--- src/rtl/hazard_scoreboard.sv ---
// Pipeline hazard scoreboard: tracks destination tags in EX/MEM/WB, stalls ID on
// load-use and registers operand-bypass selects for the instruction entering EX.
module hazard_scoreboard #(
    parameter int unsigned REG_BITS = 5,
    parameter int unsigned ZERO_REG = 31,
    parameter int unsigned CNT_BITS = 16
) (
    input  logic                clk,
    input  logic                reset,
    input  logic                id_valid,
    input  logic [REG_BITS-1:0] id_rs1,
    input  logic [REG_BITS-1:0] id_rs2,
    input  logic                id_use_rs1,
    input  logic                id_use_rs2,
    input  logic [REG_BITS-1:0] id_rd,
    input  logic                id_regwrite,
    input  logic                id_memread,
    input  logic                flush,
    output logic                stall,
    output logic [1:0]          fwd_a,
    output logic [1:0]          fwd_b,
    output logic [REG_BITS-1:0] ex_rd,
    output logic [REG_BITS-1:0] mem_rd,
    output logic [REG_BITS-1:0] wb_rd,
    output logic                ex_wr,
    output logic                mem_wr,
    output logic                wb_wr,
    output logic [CNT_BITS-1:0] stall_cnt
);

    typedef enum logic [1:0] {
        FWD_RF  = 2'b00,
        FWD_MEM = 2'b01,
        FWD_WB  = 2'b10
    } fwd_sel_e;

    localparam logic [REG_BITS-1:0] ZR = REG_BITS'(ZERO_REG);

    // memread only matters while the load sits in EX, so later stages drop it
    logic     ex_valid, ex_regwrite, ex_memread;
    logic     mem_valid, mem_regwrite;
    logic     wb_valid, wb_regwrite;
    fwd_sel_e fwd_a_q, fwd_b_q;
    fwd_sel_e fwd_a_d, fwd_b_d;
    logic     issue;
    logic     ex_m1, ex_m2, mem_m1, mem_m2;

    function automatic logic hit(input logic v, input logic w,
                                 input logic [REG_BITS-1:0] rd,
                                 input logic [REG_BITS-1:0] r,
                                 input logic u);
        return v & w & (rd == r) & (r != ZR) & u;
    endfunction

    always_comb begin
        ex_m1  = hit(ex_valid,  ex_regwrite,  ex_rd,  id_rs1, id_use_rs1);
        ex_m2  = hit(ex_valid,  ex_regwrite,  ex_rd,  id_rs2, id_use_rs2);
        mem_m1 = hit(mem_valid, mem_regwrite, mem_rd, id_rs1, id_use_rs1);
        mem_m2 = hit(mem_valid, mem_regwrite, mem_rd, id_rs2, id_use_rs2);

        stall = id_valid & ~flush & ex_valid & ex_memread & (ex_m1 | ex_m2);
        issue = id_valid & ~flush & ~stall;

        // younger producer wins; a WB producer is covered by regfile write-before-read
        fwd_a_d = FWD_RF;
        if (ex_m1)       fwd_a_d = FWD_MEM;
        else if (mem_m1) fwd_a_d = FWD_WB;

        fwd_b_d = FWD_RF;
        if (ex_m2)       fwd_b_d = FWD_MEM;
        else if (mem_m2) fwd_b_d = FWD_WB;
    end

    always_ff @(posedge clk or negedge reset) begin
        if (!reset) begin
            ex_valid     <= 1'b0;
            ex_regwrite  <= 1'b0;
            ex_memread   <= 1'b0;
            ex_rd        <= '0;
            mem_valid    <= 1'b0;
            mem_regwrite <= 1'b0;
            mem_rd       <= '0;
            wb_valid     <= 1'b0;
            wb_regwrite  <= 1'b0;
            wb_rd        <= '0;
            fwd_a_q      <= FWD_RF;
            fwd_b_q      <= FWD_RF;
            stall_cnt    <= '0;
        end else begin
            wb_valid     <= mem_valid;
            wb_regwrite  <= mem_regwrite;
            wb_rd        <= mem_rd;
            mem_valid    <= ex_valid;
            mem_regwrite <= ex_regwrite;
            mem_rd       <= ex_rd;
            if (issue) begin
                ex_valid    <= 1'b1;
                ex_regwrite <= id_regwrite;
                ex_memread  <= id_memread;
                ex_rd       <= id_rd;
                fwd_a_q     <= fwd_a_d;
                fwd_b_q     <= fwd_b_d;
            end else begin
                ex_valid    <= 1'b0;
                ex_regwrite <= 1'b0;
                ex_memread  <= 1'b0;
                ex_rd       <= '0;
                fwd_a_q     <= FWD_RF;
                fwd_b_q     <= FWD_RF;
            end
            if (stall && (stall_cnt != '1))
                stall_cnt <= stall_cnt + 1'b1;
        end
    end

    assign fwd_a  = fwd_a_q;
    assign fwd_b  = fwd_b_q;
    assign ex_wr  = ex_valid  & ex_regwrite  & (ex_rd  != ZR);
    assign mem_wr = mem_valid & mem_regwrite & (mem_rd != ZR);
    assign wb_wr  = wb_valid  & wb_regwrite  & (wb_rd  != ZR);

endmodule

--- config.mk ---
export PLATFORM = asap7
export DESIGN_NAME = hazard_scoreboard
export DESIGN_NICKNAME = d
export VERILOG_FILES = /design/src/rtl/hazard_scoreboard.sv
export SDC_FILE = /design/constraint.sdc
export NUM_CORES = 1
export LEC_CHECK = 0
export BUFFER_PORTS_ARGS = -buffer_cell BUFx2_ASAP7_75t_R
export CORE_UTILIZATION = 40
export CORNER = TC
export CTS_BUF_LIST = BUFx8_ASAP7_75t_R
export CTS_CLUSTER_SIZE = 20
export DETAILED_ROUTE_END_ITERATION = 8
export PLACE_DENSITY = 0.68
export SLEW_MARGIN = 10
export SYNTH_ARGS = -nofsm -noshare
export SYNTH_HDL_FRONTEND = slang
export SYNTH_SLANG_ARGS = --single-unit
--- constraint.sdc ---
# times in ps, capacitances in fF
create_clock -name clk -period 757 [get_ports clk]
set_input_delay 37.85 -clock clk [delete_from_list [all_inputs] [get_ports clk]]
set_output_delay 37.85 -clock clk [all_outputs]
set_load 1 [all_outputs]
==> key figures, run 1 <==
Power
  • Static leakage: 30.28 nW
  • Part of the power in combinational logic: 12.8%
  • Net Sw Frac: 26.46%
  • Net Switching: 29.75 µW
  • Sequential fraction of design power: between 40 and 50%
  • Clk network pwr share: 43.1%
  • Cell-internal power: 82.65 µW
  • VDD IR max: 0.8354 mV
  • Pwr Density: 2753 nW/µm²

Worst setup path
  • Worst Path Arrival: 437 ps
  • R2R Setup Slk: ~360 ps
  • Max FO, Critical Path: 18
  • CP Capture Type: flop
  • FF-to-FF path depth: 5
  • R2R Path Start: ex_rd[3]
  • WP data required: between 700 and 800 ps
  • CP Launch Type: flop
  • CP Class: flop to flop
  • Worst reg2reg path endpoint: ex_memread

Clock network
  • Clock Latency Late Sink: about 48 ps
  • Clock Sinks: 42
  • TritonCTS buffer count: 5
  • CTS Buffer Depth: 2
  • CTS tree: built
  • Root Buffer: BUFx8
  • H-tree depth: 2
  • # Post-CTS Setup Buffers: 0
  • Clock Pin Slew Worst Setup and Hold Paths: 16 ps
  • PostCTS Resize Cnt: 0
  • CTS Hold Bufs: 0

STA
  • Final period util: between 50% and 60%
  • Final hold vios: 0
  • Tightest Pin Transition: 175.7 ps
  • Final Critical Period: 395.0 ps
  • Fin. max-slew vios: 0
  • Fmax: 2.532 GHz
  • Setup violators final: 0
  • Worst hold margin: 8.283 ps
  • Setup TNS Final: 0 ps
  • Layout Skew: 2.877 ps
  • Rel. slew slack: between 40% and 50%
  • RSZ-0062 raised after global routing: no

Detailed routing
  • Post-Route WL: 578 µm
  • 1st-pass router iterations: 3
  • Routed Antenna Nets: 0
  • WL/cell: 1.541 µm
  • Starting DRT DRC Count: 60
  • Vias per cell: between 5 and 6
  • Via count: 2140
  • M4 WL: 41 µm
  • DRC errors left: 0
  • M2 WL: 198 µm
  • DR WL M3: 291 µm

Logic synthesis
  • Post-synth ARST share: 100.0%
  • Mapped Area: between 30 and 40 µm²
  • Post-synthesis simple-gate area fraction: 21.11%
  • Post-synthesis compound-gate area fraction: 4.058%
  • Adder-Cell Fraction of Synth Area: 0%
  • Synthesis-stage register bit count: between 40 and 50
  • Mapped Cells: between 200 and 250
  • Top post-synthesis cells by area: DFFASRHQNx1 (50%), XNOR2x2 (7.0%), INVx1 (6.7%)
  • Yosys top cell by area: DFFASRHQNx1
  • Unique masters post-synth: 28
  • Xor and xnor fraction of the mapped netlist area: 16.96%
  • Avg Synthesized Cell Area: between 0.15 and 0.2 µm²
  • Largest family of logic cells by synthesized area: simple AND/OR/NAND/NOR gates
  • Sequential fraction of the synthesis area: 49.79%
  • Most frequent cell after synthesis: INVx1
  • Top-area cell type share of the netlist area: between 40% and 50%
  • Yosys warnings: 1
  • Commonest cells in the netlist: INVx1 (49), DFFASRHQNx1 (42), XNOR2x2 (14)
  • Main synth FF type: DFFASRHQNx1

Cells and area
  • Finished Cell Area: a little over 40 µm²
  • Area Growth Syn to Fin: 27.72%
  • Share of cells above drive strength 1: 34.41%
  • Nets: 333
  • N_diodes: 0
  • # fillers: 424
  • Final cell utilization of the core: 53.05%

Global route
  • GRT overflow: 0
  • Pin count of the biggest net entering global routing: 43
  • First-pass GRT wire length: 962 µm
  • GRT Total Usage: 6.157%
  • Vias in the first global route: 2114

Flow run
  • Max Cap Violations: 0

Die
  • Die H: about 11 µm
  • DIE AREA: ~120 µm²
  • CORE AREA: 76.98 µm²
  • Initial Util: 41.53%
  • # IOs: 62
  • Chip Width: 10.94 µm
  • Std-Cell Rows: 32

Placed design
  • Routability cong.: 0.5491
  • HPWL after DPL: 475.6 µm
  • PortBufs: 61
  • Cell Area, Placed: 39.69 µm²

Hold path
  • Worst Hold Endpoint: ex_rd[1]
  • Hold Crit Class: input port to flop
  • Hold Startpoint: id_rd[1]
  • Hold-critical path depth: 2

Run status
  • Status: finished, final reports clean
==> cell type report <==
class                   count  area, µm²  area share (%)
flip-flops and latches     42      15.92           38.99
multi-input cells         109      13.47           32.99
repair buffers             61      4.447           10.89
inverters                  49      2.143           5.248
well taps                  64      1.866           4.570
tie cells                  42      1.837           4.498
clock buffers               6      1.050           2.571
clock inverters             2     0.1021          0.2499
==> through the flow <==
step / power (mW) / setup WS [ps] / std cells
floorplan: 0.05921 / 435.6 / 246
CTS: 0.1134 / 363.0 / 375
finish: 0.1124 / 362.0 / 375
global placement: 0.06498 / 372.1 / 367
global route: 0.1162 / 346.7 / 375
detailed placement: 0.06515 / 366.6 / 367
==> logic make-up (layout without fill, tap and decap cells) <==
group,count (synthesis),in the layout
simple gates,66,66
buf+inv,53,118
flops,42,42
xor+xnor,33,33
compound gates,10,10
other cells,1,42
==> critical path, cell delays in order, from the launching register on <==
cell	delay, ps
DFFASRHQNx1	79
XNOR2x2	45
OR5x1	50
OAI22x1	67
AOI211x1	99
AND2x2	46
==> state kept, by name (all words and copies together), names as in the netlist <==
signal,flops
stall_cnt,16
ex_rd,5
mem_rd,5
wb_rd,5
fwd_a,2
fwd_b,2
ex_memread,1
ex_regwrite,1
ex_valid,1
mem_regwrite,1
mem_valid,1
wb_regwrite,1
wb_valid,1
==> routing by layer <==
metal | global-route usage [%] | up-vias | part of all wire [%]
M7 | 0 | - | 0
M6 | 0 | 0 | 0
M5 | 3.589 | 0 | 8.0
M4 | 1.628 | 55 | 7.1
M3 | 12.39 | 137 | 50
M2 | 12.62 | 1122 | 34
M1 | - | 826 | -
==> placed cells by master, fill, tap and decap left out, drive strengths merged <==
cell type	instances
AND2	11
AOI21	2
AND4	7
AOI211	2
OR4	6
NOR2	6
AND3	8
TIEHI	42
OR5	7
OAI21	2
INV	51
AO22	1
BUF	67
OR2	1
XOR2	10
DFFASRHQN	42
AND5	12
NOR3	1
OA21	2
XNOR2	23
OAI22	1
NAND2	1
NAND3	2
OR3	4
==> worst max path at each step <==
| stage | start | to | slack (ps) | cells after the start |
|---|---|---|---|---|
| after global placement | ex_rd[3] | ex_rd[0] | 372 | 5 |
| after floorplan | ex_rd[3] | stall_cnt[6] | 436 | 6 |
| after detailed placement | ex_rd[3] | ex_rd[1] | 367 | 5 |
| after CTS | ex_rd[3] | fwd_b[0] | 363 | 5 |
| final | ex_rd[3] | ex_memread | 362 | 5 |
| after global routing | ex_rd[3] | ex_memread | 347 | 5 |
==> power groups by stage <==
| stage | Sequential, mW | Combinational, mW | Clock, mW |
|---|---|---|---|
| 2_1_floorplan | 0.0505 | 0.00870 | 0 |
| 3_3_place_gp | 0.0507 | 0.0143 | 0 |
| 3_5_place_dp | 0.0507 | 0.0144 | 0 |
| 4_1_cts | 0.0496 | 0.0144 | 0.0494 |
| 5_1_grt | 0.0496 | 0.0153 | 0.0512 |
| 6_report | 0.0496 | 0.0144 | 0.0484 |
No activity file was read; power rests on OpenSTA's default activity.
==> inputs of run 2 (changes only) <==
clock period = 380 ps   (was 757 ps; I/O delays follow)
==> key figures, run 2 (synthesis gave the netlist of run 1 again) <==
Detailed routing
  • DR WL M3: 304 µm (was 291 µm)
  • Starting DRT DRC Count: 77 (was 60)
  • Vias per cell: 5.779 (was 5.707)
  • M4 WL: 40 µm (was 41 µm)
  • Via count: 2225 (was 2140)
  • M2 WL: 207 µm (was 198 µm)
  • WL/cell: 1.545 µm (was 1.541 µm)
  • 1st-pass router iterations: 3 (unchanged)
  • Post-Route WL: 595 µm (was 578 µm)
  • Routed Antenna Nets: 0 (unchanged)
  • DRC errors left: 0 (unchanged)

Die
  • CORE AREA: 76.98 µm² (unchanged)
  • Std-Cell Rows: 32 (unchanged)
  • DIE AREA: 119.7 µm² (unchanged)
  • Chip Width: 10.94 µm (unchanged)
  • # IOs: 62 (unchanged)
  • Initial Util: 41.53% (unchanged)
  • Die H: 10.94 µm (unchanged)

Worst setup path
  • Max FO, Critical Path: 14 (was 18)
  • CP Class: flop to flop (unchanged)
  • WP data required: 411 ps (was 799 ps)
  • CP Launch Type: flop (unchanged)
  • CP Capture Type: flop (unchanged)
  • Worst Path Arrival: 376 ps (was 437 ps)

STA
  • Final Critical Period: 345.0 ps (was 395.0 ps)
  • Fin. max-slew vios: 0 (unchanged)
  • Setup violators final: 0 (unchanged)
  • Rel. slew slack: 44.79% (was 45.08%)
  • Layout Skew: 3.372 ps (was 2.877 ps)
  • RSZ-0062 raised after global routing: no (unchanged)
  • Tightest Pin Transition: 176.7 ps (was 175.7 ps)
  • Final hold vios: 0 (unchanged)
  • Worst hold margin: 1.517 ps (was 8.283 ps)
  • Fmax: 2.898 GHz (was 2.532 GHz)
  • Final period util: 90.80% (was 52.18%)

Global route
  • Pin count of the biggest net entering global routing: 43 (unchanged)
  • GRT Total Usage: 6.376% (was 6.157%)
  • Vias in the first global route: 2170 (was 2114)
  • GRT overflow: 0 (unchanged)
  • First-pass GRT wire length: 988 µm (was 962 µm)

Clock network
  • CTS Buffer Depth: 2 (unchanged)
  • Clock Sinks: 42 (unchanged)
  • Clock Latency Late Sink: 49 ps (was 48 ps)
  • TritonCTS buffer count: 5 (unchanged)
  • H-tree depth: 2 (unchanged)
  • CTS tree: built (unchanged)
  • Clock Pin Slew Worst Setup and Hold Paths: 18 ps (was 16 ps)
  • PostCTS Resize Cnt: 0 (unchanged)
  • Root Buffer: BUFx8 (unchanged)

Power
  • Static leakage: 31.14 nW (was 30.28 nW)
  • Pwr Density: 5335 nW/µm² (was 2753 nW/µm²)
  • VDD IR max: 1.640 mV (was 0.8354 mV)
  • Tot Pwr: 221.6 µW (was 112.4 µW)

Cells and area
  • Most common library cell in the layout ignoring fill and taps: BUFx2 (unchanged)
  • Nets: 343 (was 333)
  • Share of cells above drive strength 1: 36.45% (was 34.41%)
  • Final cell utilization of the core: 53.96% (was 53.05%)
  • Sequential cell area: 15.92 µm² (unchanged)
  • # fillers: 425 (was 424)
  • Area Growth Syn to Fin: 29.91% (was 27.72%)
  • Area of the multi-input gates: 13.47 µm² (unchanged)
  • Largest register FFs: 16 (unchanged)
  • Biggest register: stall_cnt (unchanged)
  • Commonest non-fill, non-tap cells in the layout: BUFx2 (68), INVx1 (50), DFFASRHQNx1 (42), TIEHIx1 (42), XNOR2x2 (14) (was BUFx2 (61), INVx1 (50), DFFASRHQNx1 (42), TIEHIx1 (42), XNOR2x2 (14))
  • N_diodes: 0 (unchanged)

Placed design
  • PortBufs: 61 (unchanged)
  • HPWL after DPL: 472.4 µm (was 475.6 µm)
  • Routability cong.: 0.5547 (was 0.5491)

Run status
  • Status: finished, final reports clean (unchanged)

Flow run
  • Max Cap Violations: 0 (unchanged)

Hold path
  • Hold Crit Class: input port to asynchronous set/reset pin (was input port to flop)
run 2: cell count changes in the layout (fill, tap and decap cells not counted):
| cell | delta |
|---|---|
| INVx4 | +1 |
| BUFx3 | +3 |
| BUFx8 | -1 |
| INVx2 | -1 |
| INVx3 | +1 |
| BUFx2 | +7 |
run 2: final cells by class:
class | count | share of cell area [%]
sequential | 42 | 38.33
multi-input combinational | 109 | 32.43
timing repair buffer | 71 | 12.57
inverter | 49 | 5.160
tap | 64 | 4.493
tie | 42 | 4.423
clock buffer | 5 | 2.106
clock inverter | 3 | 0.4914
run 2: power by group:
part	switching [mW]	internal (mW)	total (mW)
Combinational	0.0153	0.0151	0.0305
Clock	0.0449	0.0477	0.0926
Sequential	0.00255	0.0960	0.0985
Total	0.0628	0.159	0.222
run 2: timing repair:
| item | in CTS | in global routing |
|---|---|---|
| hold buffers | 7 | 0 |
| setup buffers | 0 | 1 |
| hold endpoints to repair | 7 | 0 |
| setup endpoints to repair | 9 | 9 |
| pin swaps | 1 | 1 |
run 2: worst max-delay path: stages, from the launching register on:
cell,delay (ps)
DFFASRHQNx1,75
OR5x1,65
OR4x1,48
OR3x1,64
AND5x1,46
XNOR2x2,29
run 2: per-stage QoR:
step / cell area [µm²] / std cells / setup WS (ps) / TNS [ps]
2_1_floorplan: 33.77 / 246 / 58.59 / 0
3_3_place_gp: 39.86 / 369 / 1.392 / 0
3_5_place_dp: 39.86 / 369 / -1.425 / -9.819
4_1_cts: 41.45 / 384 / 6.927 / 0
5_1_grt: 41.54 / 385 / 25.90 / 0
6_report: 41.54 / 385 / 34.95 / 0
run 2: per-layer routing:
metal  vias to the layer above  track usage [%]  share of wire [%]
M6                           0                0                  0
M2                        1191            13.10                 35
M4                          50            1.695                6.7
M3                         137            13.05                 51
M5                           0            3.382                7.1
M1                         847                -                  -
M7                           -                0                  0
run 2: path summary, 6_finish.rpt:
path | slack (ps) | startpoint | cells after the start | end
worst max-delay path | 35 | stall_cnt[0] | 5 | stall_cnt[12]
worst min-delay path | 2 | reset | 1 | ex_valid
worst max register to register | 35 | stall_cnt[0] | 5 | stall_cnt[12]
worst min register to register | 53 | mem_valid | 1 | wb_valid
max in group asynchronous | 341 | reset | 1 | wb_rd[0]
min in group clk | 2 | flush | 3 | stall_cnt[15]
